`src/rtl/nfc_pkg.sv`:
```
// rtl/nfc_pkg.sv - shared NFC constants: ACG bit indices, CA-latch state encoding, default timing
package nfc_pkg;

  localparam int ACG_CA_BIT   = 6;
  localparam int CA_MAX_BYTES = 5;

  localparam int DEF_TCS = 2;
  localparam int DEF_TWP = 3;
  localparam int DEF_TWH = 2;
  localparam int DEF_TWB = 10;

  localparam logic [2:0] ST_IDLE     = 3'd0;
  localparam logic [2:0] ST_SETUP    = 3'd1;
  localparam logic [2:0] ST_WE_LOW   = 3'd2;
  localparam logic [2:0] ST_WE_HIGH  = 3'd3;
  localparam logic [2:0] ST_TWB_WAIT = 3'd4;
  localparam logic [2:0] ST_DONE     = 3'd5;
  localparam logic [2:0] ST_RECOVER  = 3'd6;

  typedef enum logic [2:0] {
    sIdle    = ST_IDLE,
    sSetup   = ST_SETUP,
    sWeLow   = ST_WE_LOW,
    sWeHigh  = ST_WE_HIGH,
    sTwbWait = ST_TWB_WAIT,
    sDone    = ST_DONE,
    sRecover = ST_RECOVER
  } caState_t;

  // Cycle counts below a floor are raised to it, then narrowed to the 8-bit counter width.
  function automatic logic [7:0] effCycles(input int value, input int minimum);
    return (value < minimum) ? 8'(minimum) : 8'(value);
  endfunction

endpackage

```
`src/rtl/nfc_timing_counter.sv`:
```
// rtl/nfc_timing_counter.sv - loadable 8-bit down-counter; oDone while the count sits at zero
module nfc_timing_counter (
  input  logic       iSystemClock,
  input  logic       iReset,
  input  logic       iLoad,
  input  logic [7:0] iLoadValue,
  output logic [7:0] oCount,
  output logic       oDone
);

  assign oDone = (oCount == 8'd0);

  always_ff @(posedge iSystemClock or negedge iReset) begin
    if (!iReset) begin
      oCount <= 8'd0;
    end else if (iLoad) begin
      oCount <= iLoadValue;
    end else if (!oDone) begin
      oCount <= oCount - 8'd1;
    end
  end

endmodule

```
`src/rtl/nfc_atom_ca_latch.sv`:
```
// rtl/nfc_atom_ca_latch.sv - ACG bit-6 responder: NAND async command/address latch cycles (0-5 bytes)
// Optional post-write tWB wait state is enabled by defining NFC_CA_TWB_WAIT_EN.
module nfc_atom_ca_latch
  import nfc_pkg::*;
#(
  parameter int NumberOfWays = 4,
  parameter int TCS          = DEF_TCS,
  parameter int TWP          = DEF_TWP,
  parameter int TWH          = DEF_TWH,
  parameter int TWB          = DEF_TWB
) (
  input  logic                    iSystemClock,
  input  logic                    iReset,
  input  logic [7:0]              iCommand,
  input  logic [2:0]              iCommandOption,
  input  logic [NumberOfWays-1:0] iTargetWay,
  input  logic [15:0]             iNumOfData,
  input  logic                    iCASelect,
  input  logic [39:0]             iCAData,
  output logic                    oReady,
  output logic                    oLastStep,
  output logic [NumberOfWays-1:0] oCE_n,
  output logic                    oCLE,
  output logic                    oALE,
  output logic                    oWE_n,
  output logic [7:0]              oDQ,
  output logic                    oDQOE
);

  // Counters are loaded with (cycles - 1) so oDone marks the final cycle of a phase.
  localparam logic [7:0] tcsLoad = effCycles(TCS, 1) - 8'd1;
  localparam logic [7:0] twpLoad = effCycles(TWP, 1) - 8'd1;
  localparam logic [7:0] twhLoad = effCycles(TWH, 2) - 8'd1;
`ifdef NFC_CA_TWB_WAIT_EN
  localparam logic [7:0] twbLoad = effCycles(TWB, 1) - 8'd1;
`endif

  caState_t                state;
  caState_t                nextState;
  logic [NumberOfWays-1:0] wayMask;
  logic                    caSelect;
  logic [39:0]             shiftData;
  logic [2:0]              bytesLeft;
  logic                    counterLoad;
  logic [7:0]              counterLoadValue;
  logic [7:0]              counterCount;
  logic                    counterDone;
  logic                    start;
  logic [2:0]              numClamped;

  wire unusedInputs = ^{iCommandOption, iCommand, 8'(TWB)};

  assign start      = (state == sIdle) && iCommand[ACG_CA_BIT];
  assign numClamped = (iNumOfData > 16'(CA_MAX_BYTES)) ? 3'(CA_MAX_BYTES) : iNumOfData[2:0];

  nfc_timing_counter uTimingCounter (
    .iSystemClock (iSystemClock),
    .iReset       (iReset),
    .iLoad        (counterLoad),
    .iLoadValue   (counterLoadValue),
    .oCount       (counterCount),
    .oDone        (counterDone)
  );

  always_ff @(posedge iSystemClock or negedge iReset) begin
    if (!iReset) begin
      state     <= sIdle;
      wayMask   <= '0;
      caSelect  <= 1'b0;
      shiftData <= 40'd0;
      bytesLeft <= 3'd0;
    end else begin
      state <= nextState;
      if (start) begin
        wayMask   <= iTargetWay;
        caSelect  <= iCASelect;
        shiftData <= iCAData;
        bytesLeft <= numClamped;
      end else if (state == sWeHigh && bytesLeft > 3'd1) begin
        // Next byte appears on DQ from the second WE# high cycle onward.
        if (counterCount == twhLoad) begin
          shiftData <= {shiftData[31:0], 8'h00};
        end
        if (counterDone) begin
          bytesLeft <= bytesLeft - 3'd1;
        end
      end
    end
  end

  always_comb begin
    nextState        = state;
    counterLoad      = 1'b0;
    counterLoadValue = 8'd0;
    oReady           = 1'b0;
    oLastStep        = 1'b0;
    oCE_n            = '1;
    oCLE             = 1'b0;
    oALE             = 1'b0;
    oWE_n            = 1'b1;
    oDQOE            = 1'b0;

    if (state == sSetup || state == sWeLow || state == sWeHigh) begin
      oCE_n = ~wayMask;
      oCLE  = caSelect;
      oALE  = ~caSelect;
      oDQOE = 1'b1;
    end

    case (state)
      sIdle: begin
        oReady = 1'b1;
        if (start) begin
          if (numClamped == 3'd0) begin
            nextState = sDone;
          end else begin
            nextState        = sSetup;
            counterLoad      = 1'b1;
            counterLoadValue = tcsLoad;
          end
        end
      end
      sSetup: begin
        if (counterDone) begin
          nextState        = sWeLow;
          counterLoad      = 1'b1;
          counterLoadValue = twpLoad;
        end
      end
      sWeLow: begin
        oWE_n = 1'b0;
        if (counterDone) begin
          nextState        = sWeHigh;
          counterLoad      = 1'b1;
          counterLoadValue = twhLoad;
        end
      end
      sWeHigh: begin
        if (counterDone) begin
          if (bytesLeft > 3'd1) begin
            nextState        = sWeLow;
            counterLoad      = 1'b1;
            counterLoadValue = twpLoad;
          end else begin
`ifdef NFC_CA_TWB_WAIT_EN
            nextState        = sTwbWait;
            counterLoad      = 1'b1;
            counterLoadValue = twbLoad;
`else
            nextState        = sDone;
`endif
          end
        end
      end
`ifdef NFC_CA_TWB_WAIT_EN
      sTwbWait: begin
        oCE_n = ~wayMask;
        if (counterDone) begin
          nextState = sDone;
        end
      end
`endif
      sDone: begin
        oLastStep = 1'b1;
        nextState = sRecover;
      end
      sRecover: begin
        nextState = sIdle;
      end
      default: begin
        nextState = sIdle;
      end
    endcase

    oDQ = oDQOE ? shiftData[39:32] : 8'h00;
  end

endmodule

```
`config.mk`:
```
export PLATFORM = asap7
export DESIGN_NAME = nfc_atom_ca_latch
export DESIGN_NICKNAME = d
export VERILOG_FILES = /design/src/rtl/nfc_pkg.sv /design/src/rtl/nfc_timing_counter.sv /design/src/rtl/nfc_atom_ca_latch.sv
export SDC_FILE = /design/constraint.sdc
export NUM_CORES = 1
export LEC_CHECK = 0
export BUFFER_PORTS_ARGS = -buffer_cell BUFx4_ASAP7_75t_R
export CORE_ASPECT_RATIO = 2
export CORE_MARGIN = 2.5
export CORE_UTILIZATION = 50
export CORNER = TC
export DETAILED_ROUTE_END_ITERATION = 12
export GPL_ROUTABILITY_DRIVEN = 0
export HOLD_SLACK_MARGIN = 10.0
export PLACE_DENSITY = 0.76
export SLEW_MARGIN = 5
export SYNTH_ARGS = -nofsm -noshare
export SYNTH_HDL_FRONTEND = slang
export SYNTH_SLANG_ARGS = --single-unit
```
`constraint.sdc`:
```
# times in ps, capacitances in fF
create_clock -name iSystemClock -period 370 [get_ports iSystemClock]
set_input_delay 74 -clock iSystemClock [delete_from_list [all_inputs] [get_ports iSystemClock]]
set_output_delay 74 -clock iSystemClock [all_outputs]
set_load 0.5 [all_outputs]
```
==> summary.log, run 1 <==
[outcome] outcome completed
[placement] # placed instances 597
[synthesis] YS warnings 1
[grt] global-route usage over all layers 5.92%
[clocking] CTS sink cnt 59
[die] top-level port count 92
[synthesis] simple-gate share of the synthesized area 16.7%
[sta] maximum clock skew at final layout 3.86 ps
[cells_and_area] # nets final 579
[die] starting density of the core 51.5%
[route] number of nets with antenna violations after detailed routing 0
[cells_and_area] area added between synthesis and finish 27.8%
[cells_and_area] area used by multi-input combinational logic 24.6 um2
[die] die boundary width 12.2 um
[synthesis] adder-cell share of the synthesized area 0%
[cells_and_area] # diodes 0
[route] DRT Pass-1 Iters 4
[clocking] clock latency of the later-clocked register in the worst-skew pair 60 ps
[pwr] total power of the final layout 285 uW
[synthesis] count of unique library cells instantiated by Yosys 28
[placement] placed cell areas 64.0 um2
[sta] normalized max-slew margin 49.6%
[synthesis] post-synth design cell area 51.5 um2
[grt] pin count of the biggest net entering global routing 60
[setup_path] Critical path buffers and inverters 3
[route] vias per inst 6.38
[cells_and_area] most common library cell in the layout ignoring fill and taps BUFx4
[sta] Final Max Tran Viols 0
[grt] GRT overflow 0
[sta] total negative slack for setup checks 0 ps
[route] drc violations 0
[die] Die Area 236 um2
[cells_and_area] post-route cell area 65.9 um2
[synthesis] count of state elements after synthesis 59
[clocking] maximum level of the CTS H-tree 3
[clocking] master cell of the clock root buffer BUFx4
[route] routed via count 3,917
[setup_path] maximum single-stage delay on the critical path 74 ps
[route] wl on M2 371 um
[route] wire length on M4 139 um
[setup_path] series of cell instances along the critical path INVx2 -> AO21x2 -> BUFx3 -> NOR2x1 -> BUFx4
[clocking] number of buffers inserted during clock tree synthesis 9
[synthesis] Cells after Synth 375
[sta] final hold violation count 0
[cells_and_area] final cell count without fillers 614
[route] M3 Wirelength 553 um
[setup_path] critical path data required time 296 ps
[route] wire length per cell after detailed routing 1.90 um
[grt] number of global-route vias before repair 3,639
[sta] Worst Tran Pin Value 161 ps
[sta] setup repair after global routing missed its margin false
[synthesis] dominant combinational cell family by area after synthesis compound AO/OA/AOI/OAI gates
[placement] half-perimeter wire length after placement 832 um
[synthesis] compound-gate portion of the synthesized area 30.6%
[cells_and_area] share of post-route cells with drive strength above 1 39.2%
[synthesis] post-synthesis share of cell area spent on xor and xnor gates 0.311%
[placement] input/output buffers 81
[pwr] leak pwr 59.4 nW
[sta] fin crit share 95.4%
[pwr] maximum resistive drop on vdd 1.85 mV
[die] area inside the core boundary 100 um2
[synthesis] Post-Syn Area per Cell 0.137 um2
[route] detailed router's first-iteration violation count 238
[cells_and_area] FF/Latch Area 22.4 um2
[sta] clock period minus final worst setup slack 353 ps
[run] max-cap violation count 0
[setup_path] critical path capture point type output port
[cells_and_area] leading cell types in the layout, fill and taps excluded BUFx4, DFFASRHQNx1, TIEHIx1
[setup_path] CP startpoint kind flop
[sta] top achievable clock speed 2.83 GHz
[die] cell row count 52
[setup_path] start-to-end type of the worst setup path reg -> out
[setup_path] crit-path max FO 9
[route] aggregate routed wire length 1160 um
[cells_and_area] fill cell count 559
[setup_path] arrival time of data at the critical path endpoint 279 ps
[cells_and_area] Core Util, Final 65.8%
[setup_path] worst-path cell with the longest stage delay DFFASRHQNx1
[hold_path] type of the most critical hold path in -> async
[clocking] TritonCTS clock tree built
[synthesis] sequential fraction of the synthesis area 43.4%
[die] chip height 19.4 um
[pwr] Pwr Density 4330 nW/um2
[grt] wire length of the first global-routing pass 1820 um
[sta] total of endpoints with negative setup slack in the final report 0
[clocking] Clock transition at path regs 19 ps
[setup_path] cell family with the largest share of critical-path delay buffers and inverters
[clocking] maximum clock insertion buffer count 2
final cells by class:
class	count	share of cell area, %
clock inverters	1	0.111
well taps	104	4.60
multi-input cells	234	37.3
inverters	50	3.39
tie cells	59	3.92
repair buffers	92	14.2
flip-flops and latches	59	34.0
clock buffers	15	2.52
report_power, final:
| part | internal, mW | switching (mW) | total (mW) |
|---|---|---|---|
| Sequential | 0.112 | 0 | 0.112 |
| Combinational | 0.0160 | 0.0133 | 0.0293 |
| Clock | 0.0793 | 0.0646 | 0.144 |
Yosys cell counts (all sizes together):
cell type / number / share of area (%)
AND2: 36 / 6.1
AND3: 6 / 1.0
AND4: 5 / 1.0
AND5: 3 / 1.0
AO21: 44 / 7.5
AO221: 32 / 9.1
AO32: 8 / 1.8
AOI21: 5 / 1.1
AOI211: 6 / 2.0
BUF: 31 / 4.5
DFFASRHQN: 59 / 43
INV: 50 / 4.3
NAND2: 8 / 1.5
NOR2: 18 / 3.1
OA21: 39 / 7.7
OA211: 4 / 0.91
OAI21: 1 / 0.23
OAI22: 1 / 0.28
OR2: 5 / 0.85
OR3: 7 / 1.2
OR4: 5 / 0.99
TIEHI: 1 / 0.085
XNOR2: 1 / 0.31
worst reg2reg max path, delay by kind of cell (launching register included):
kind	cells	stage delay, ps
compound gates	2	79
simple gates	2	117
flops	1	80
buf+inv	1	45
path summary, 6_finish.rpt:
kind                                                           start                                   end  slack (ps)  cells past startpoint
worst max-delay path                            state[2]$_DFFE_PN0P_                                oDQ[2]          17                      5
worst min-delay path                                          iReset  uTimingCounter.oCount[7]$_DFFE_PN0P_          32                      1
worst max register to register  uTimingCounter.oCount[4]$_DFFE_PN0P_              shiftData[2]$_DFFE_PN0P_          44                      5
worst min register to register  uTimingCounter.oCount[7]$_DFFE_PN0P_  uTimingCounter.oCount[7]$_DFFE_PN0P_          67                      1
max in group asynchronous                                     iReset             shiftData[14]$_DFFE_PN0P_         288                      1
min in group iSystemClock                                  iCASelect                  caSelect$_DFFE_PN0P_          40                      2
cells by family after synthesis:
kind of cell              after synthesis
AOI/OAI and AO/OA                     140
and+or+nand+nor                        93
buffers and inverters                  81
DFF                                    59
xor gates and xnor gates                1
other                                   1
metal layers:
layer / track usage (%) / vias up / share of wire [%]
M2: 12.1 / 2048 / 32
M4: 2.44 / 56 / 12
M5: 3.30 / 0 / 8.5
M6: 0 / 0 / 0
M1: - / 1520 / -
M3: 11.3 / 293 / 48
M7: 0 / - / 0
through the flow:
stage / hold slack [ps] / worst slack [ps]
global route: 34.1 / 1.79
floorplan: 52.8 / 88.2
finish: 32.5 / 17.1
global placement: 66.1 / 54.6
CTS: 37.4 / 9.16
detailed placement: 68.5 / 52.5
registers in the layout, indices dropped and copies added (netlist names):
signal,count
shiftData,40
wayMask,4
bytesLeft,3
state,3
uTimingCounter.oCount,8
caSelect,1
what timing repair did:
item / in CTS / in global routing
setup endpoints to repair: 8 / 8
setup buffers: 0 / 1
resized for setup: 1 / 0
hold buffers: 0 / 0
(Power assumes the default switching activity.)
==> run 2, diff against run 1 <==
ABC_AREA = 1   (was unset)
==> run 2 against run 1 <==
Final area decreased by 3.2%. First-iteration DRC count decreased by 54%. Area after synthesis decreased by 4.4%. Critical path depth unchanged. Critical endpoint is now oALE.
==> summary.log, run 2 <==
[hold_path] type of the most critical hold path in -> async
[synthesis] YS warnings 1
[setup_path] critical path capture point type output port
[clocking] clock latency of the later-clocked register in the worst-skew pair 60 ps
[die] die boundary width 12.0 um
[synthesis] Post-Syn Area per Cell 0.143 um2
[cells_and_area] Regs by FF count shiftData x40, uTimingCounter.oCount x8, wayMask x4
[cells_and_area] leading cell types in the layout, fill and taps excluded NOR2x1, BUFx4, DFFASRHQNx1, TIEHIx1, AO21x1
[die] top-level port count 92
[setup_path] CP startpoint kind flop
[die] area inside the core boundary 95.9 um2
[synthesis] Top FF cell, synth DFFASRHQNx1
[setup_path] worst-path cell with the longest stage delay DFFASRHQNx1
[sta] fin crit share 96.7%
[route] drc violations 0
[sta] total negative slack for setup checks 0 ps
[cells_and_area] fill cell count 539
[placement] half-perimeter wire length after placement 841 um
[cells_and_area] share of post-route cells with drive strength above 1 28.4%
[synthesis] most frequently used cell type in the post-synthesis netlist NOR2x1
[grt] GRT overflow 0
[synthesis] library cell with the largest summed area after synthesis DFFASRHQNx1
[clocking] maximum level of the CTS H-tree 3
[sta] maximum clock skew at final layout 3.23 ps
[grt] number of global-route vias before repair 3,506
[placement] # placed instances 575
[pwr] maximum resistive drop on vdd 3.72 mV
[cells_and_area] register with the most flip-flops shiftData
[die] chip height 19.0 um
[placement] input/output buffers 81
[clocking] Clock transition at path regs 19 ps
[pwr] Pwr Density 16,700 nW/um2
[cells_and_area] area added between synthesis and finish 29.5%
[sta] total of endpoints with negative setup slack in the final report 0
[clocking] count of cells resized by post-cts repair 0
[die] starting density of the core 51.3%
[sta] setup repair after global routing missed its margin false
[cells_and_area] max reg flops 40
[synthesis] sequential fraction of the synthesis area 45.4%
[synthesis] post-synth design cell area 49.3 um2
[grt] wire length of the first global-routing pass 1690 um
[die] Die Area 229 um2
[route] wire length on M4 86 um
[synthesis] Cells after Synth 345
[sta] final hold violation count 0
[sta] top achievable clock speed 2.79 GHz
[cells_and_area] # nets final 559
[run] max-cap violation count 0
[sta] clock period minus final worst setup slack 358 ps
[synthesis] commonest cells in the netlist NOR2x1, DFFASRHQNx1, AO21x1, NAND2x1, INVx1
[sta] normalized max-slew margin 47.9%
[setup_path] maximum single-stage delay on the critical path 85 ps
[route] routed via count 3,422
[grt] pin count of the biggest net entering global routing 60
[clocking] master cell of the clock root buffer BUFx4
[synthesis] proportion of register bits with asynchronous set or reset after synthesis 100%
[route] number of nets with antenna violations after detailed routing 0
[setup_path] critical path data required time 296 ps
[cells_and_area] most common library cell in the layout ignoring fill and taps NOR2x1
[pwr] leak pwr 43.6 nW
[clocking] CTS sink cnt 59
[route] M3 Wirelength 505 um
[cells_and_area] FF/Latch Area 22.4 um2
[cells_and_area] area used by multi-input combinational logic 24.0 um2
[clocking] maximum clock insertion buffer count 2
[synthesis] top cells by area, synth DFFASRHQNx1, NOR2x1, AO21x1, NAND2x1, OAI21x1
[synthesis] share of Yosys cell area claimed by the top area cell type 45.4%
[cells_and_area] # diodes 0
[route] wire length per cell after detailed routing 1.78 um
[synthesis] count of state elements after synthesis 59
[sta] Worst Tran Pin Value 167 ps
[route] DRT Pass-1 Iters 3
[cells_and_area] final cell count without fillers 591
[route] vias per inst 5.79
[clocking] TritonCTS clock tree built
[setup_path] series of cell instances along the critical path AO21x1 -> BUFx3 -> INVx1 -> AND2x2 -> BUFx4
[clocking] number of buffers inserted during clock tree synthesis 9
[route] wl on M2 319 um
[outcome] outcome completed
[synthesis] count of unique library cells instantiated by Yosys 33
[die] cell row count 51
[setup_path] crit-path max FO 14
[route] aggregate routed wire length 1050 um
[setup_path] start-to-end type of the worst setup path reg -> out
[sta] tightest hold margin 27.7 ps
[route] detailed router's first-iteration violation count 110
[setup_path] arrival time of data at the critical path endpoint 284 ps
[sta] Final Max Tran Viols 0
[grt] global-route usage over all layers 5.73%
==> run 2: path summary, 6_finish.rpt <==
| kind | endpoint | start | slack (ps) | cells after the start |
|---|---|---|---|---|
| max | oALE | state[0]$_DFFE_PN0P_ | 12 | 5 |
| min | shiftData[32]$_DFFE_PN0P_ | iReset | 28 | 1 |
| max reg2reg | shiftData[33]$_DFFE_PN0P_ | state[1]$_DFFE_PN0P_ | 50 | 8 |
| min reg2reg | shiftData[17]$_DFFE_PN0P_ | shiftData[17]$_DFFE_PN0P_ | 58 | 1 |
| max in group asynchronous | state[2]$_DFFE_PN0P_ | iReset | 289 | 1 |
| min in group iSystemClock | shiftData[11]$_DFFE_PN0P_ | iCAData[11] | 40 | 3 |
==> run 2: critical path: cells and delay by family, from the launching register on <==
family	cells	cell delay (ps)
AOI/OAI and AO/OA	1	38
DFF	1	85
and+or+nand+nor	1	22
buffers and inverters	3	75
==> run 2: cell type report <==
| cell class | instances | area share (%) |
|---|---|---|
| tie | 59 | 4.05 |
| timing repair buffer | 89 | 14.3 |
| clock inverter | 1 | 0.114 |
| clock buffer | 14 | 2.54 |
| sequential | 59 | 35.1 |
| multi-input combinational | 245 | 37.7 |
| inverter | 22 | 1.53 |
| tap | 102 | 4.66 |
==> run 2: through the flow <==
stage	total power, mW	utilization (%)	worst slack (ps)	instance area (um2)
detailed placement	0.927	64.6	53.8	62.0
finish	1.06	66.5	12.1	63.8
CTS	1.07	66.5	9.80	63.8
floorplan	0.820	-	83.4	51.8
global placement	0.918	64.6	55.5	62.0
global route	1.11	66.5	1.10	63.8
==> run 2: kinds of logic (layout without fill, tap and decap cells) <==
family	after synthesis	after routing	share of synthesized area, %
AO/OA/AOI/OAI	104	104	22.1
XOR/XNOR	1	1	0.326
buffers and inverters	40	126	5.68
flip-flops	59	59	45.4
other	1	59	0.0888
AND/OR/NAND/NOR	140	140	26.4
==> run 2: layer usage <==
metal	up-vias	track usage, %	part of all wire [%]
M7	-	0	0
M6	0	0	0
M5	0	5.03	13
M4	64	2.45	8.2
M2	1849	9.86	30
M1	1354	-	-
M3	155	11.0	48
==> run 2: where the power goes <==
group          switching [mW]  total, mW  internal, mW
combinational           0.265      0.548         0.283
sequential             0.0780      0.372         0.294
clock                  0.0652      0.144        0.0790
total                   0.408       1.06         0.656
==> run 2: timing repair <==
item                       4_1_cts  5_1_grt
setup endpoints to repair        5        0
setup buffers                    1        0
hold buffers                     0        0
==> run 3, diff against run 2 <==
CORE_UTILIZATION = 55   (was 50)
PLACE_DENSITY = 0.82   (was 0.76)
==> run 3 against run 2 <==
Sequential cell count is the same. Sequential power is essentially flat. Register-to-register slack is essentially flat. Fmax grew 2.7%. Critical path type unchanged. Critical endpoint is now oDQ[3].
==> summary.log, run 3 (synthesis gave the netlist of run 2 again) <==
[setup_path] Worst Reg-to-Reg Cells 8
[sta] final hold violation count 0
[placement] # placed instances 569
[sta] setup repair after global routing missed its margin false
[cells_and_area] Regs by FF count shiftData x40, uTimingCounter.oCount x8, wayMask x4
[die] starting density of the core 57.2%
[setup_path] reg-to-reg endpoint shiftData[15]$_DFFE_PN0P_
[cells_and_area] area added between synthesis and finish 29.0%
[route] drc violations 0
[placement] half-perimeter wire length after placement 820 um
[setup_path] worst-path cell with the longest stage delay DFFASRHQNx1
[die] cell row count 48
[cells_and_area] final cell count without fillers 585
[grt] number of global-route vias before repair 3,430
[sta] normalized max-slew margin 50.7%
[clocking] master cell of the clock root buffer BUFx4
[pwr] Pwr Density 16,700 nW/um2
[cells_and_area] share of post-route cells with drive strength above 1 28.6%
[run] max-cap violation count 0
[die] area inside the core boundary 86.1 um2
[sta] top achievable clock speed 2.87 GHz
[cells_and_area] register with the most flip-flops shiftData
[setup_path] critical path capture point type output port
[die] top-level port count 92
[route] vias per inst 5.94
[clocking] number of buffers inserted during clock tree synthesis 9
[clocking] maximum level of the CTS H-tree 3
[sta] clock period minus final worst setup slack 348 ps
[setup_path] capture point of the critical path oDQ[3]
[route] routed via count 3,473
[cells_and_area] leading cell types in the layout, fill and taps excluded NOR2x1, BUFx4, DFFASRHQNx1, TIEHIx1, AO21x1
[grt] global-route usage over all layers 6.07%
[route] wire length per cell after detailed routing 1.79 um
[sta] Final Max Tran Viols 0
[cells_and_area] # diodes 0
[setup_path] CP Launch Point state[0]$_DFFE_PN0P_
[hold_path] type of the most critical hold path in -> async
[setup_path] worst flop-to-flop path startpoint state[1]$_DFFE_PN0P_
[setup_path] critical path data required time 296 ps
[sta] total of endpoints with negative setup slack in the final report 0
[setup_path] start-to-end type of the worst setup path reg -> out
[clocking] Clock transition at path regs 20 ps
[grt] GRT overflow 0
[setup_path] maximum single-stage delay on the critical path 84 ps
[setup_path] CP startpoint kind flop
[route] detailed router's first-iteration violation count 113
[grt] wire length of the first global-routing pass 1660 um
[clocking] hold-fix buffer count after cts 0
[placement] input/output buffers 81
[sta] maximum clock skew at final layout 3.76 ps
[clocking] TritonCTS clock tree built
[die] chip height 18.4 um
[outcome] outcome completed
[sta] total negative slack for setup checks 0 ps
[die] die boundary width 11.7 um
[setup_path] series of cell instances along the critical path AO21x2 -> BUFx3 -> NOR2x1 -> BUFx4
[cells_and_area] max reg flops 40
[cells_and_area] # nets final 559
[die] Die Area 215 um2
[cells_and_area] fill cell count 450
[pwr] maximum resistive drop on vdd 3.34 mV
[setup_path] worst setup slack for register-to-register paths 52 ps
[grt] pin count of the biggest net entering global routing 60
[route] DRT Pass-1 Iters 4
[clocking] CTS sink cnt 59
[sta] fin crit share 94.1%
[route] aggregate routed wire length 1050 um
[cells_and_area] most common library cell in the layout ignoring fill and taps NOR2x1
[pwr] leak pwr 43.6 nW
[clocking] maximum clock insertion buffer count 2
[setup_path] crit-path max FO 10
[setup_path] arrival time of data at the critical path endpoint 274 ps
[clocking] clock latency of the later-clocked register in the worst-skew pair 61 ps
[route] number of nets with antenna violations after detailed routing 0
[sta] Worst Tran Pin Value 158 ps
## run 3: cell count changes in the layout (fill, tap and decap cells not counted)
cell    previous run  this run
AO21x2            10        11
BUFx2              2         3
AO21x1            55        54
BUFx8              2         0
BUFx10             1         2
## run 3: where the power goes
group | switching [mW] | internal, mW | leakage (nW)
Sequential | 0.0780 | 0.293 | 9.74
Combinational | 0.266 | 0.283 | 31.9
Clock | 0.0647 | 0.0749 | 1.97
Total | 0.408 | 0.652 | 43.6
## run 3: how the worst min path moves through the flow
stage                              startpoint  cells past startpoint                         to
floorplan                              iReset                      0   bytesLeft[0]$_DFFE_PN0P_
global placement    shiftData[18]$_DFFE_PN0P_                      1  shiftData[18]$_DFFE_PN0P_
detailed placement   shiftData[8]$_DFFE_PN0P_                      1   shiftData[8]$_DFFE_PN0P_
CTS                               iCAData[11]                      3  shiftData[11]$_DFFE_PN0P_
global route                           iReset                      1  shiftData[35]$_DFFE_PN0P_
finish                                 iReset                      1  shiftData[28]$_DFFE_PN0P_
## run 3: cell type report
cell class,count,area (um2),area share (%)
Clock buffer,14,1.55,2.43
Multi-Input combinational cell,245,24.1,37.9
Clock inverter,1,0.0729,0.115
Tie cell,59,2.58,4.06
Tap cell,96,2.80,4.41
Timing Repair Buffer,89,9.14,14.4
Inverter,22,0.977,1.54
Sequential cell,59,22.4,35.2
## run 3: what timing repair did
action,in CTS,in global routing
resized for setup,1,0
setup endpoints to repair,7,0
hold endpoints to repair,0,0
setup buffers,1,0
## run 3: worst max-delay path: cells and delay by family (launching register included)
family | cells | cell delay, ps
buffers and inverters | 2 | 59
DFF | 1 | 84
AOI/OAI and AO/OA | 1 | 53
and+or+nand+nor | 1 | 12
## run 3: per-layer routing
layer,wire length [um],GRT usage (%),vias up
M5,136,5.39,2
M2,311,10.5,1844
M1,-,-,1354
M4,97,2.82,76
M7,0,0,-
M3,502,11.4,197
M6,0,0,0
## run 3: metrics by stage
stage          util (%)  hold WS [ps]  instance area (um2)  total power [mW]  setup WS, ps
2_1_floorplan         -          52.8                 51.8             0.820          83.4
3_3_place_gp       71.8          58.1                 61.8             0.916          49.3
3_5_place_dp       71.8          58.8                 61.8             0.925          45.9
4_1_cts            73.8          36.8                 63.5              1.07          19.8
5_1_grt            73.8          29.3                 63.5              1.10          7.34
6_report           73.8          32.1                 63.5              1.06          21.7
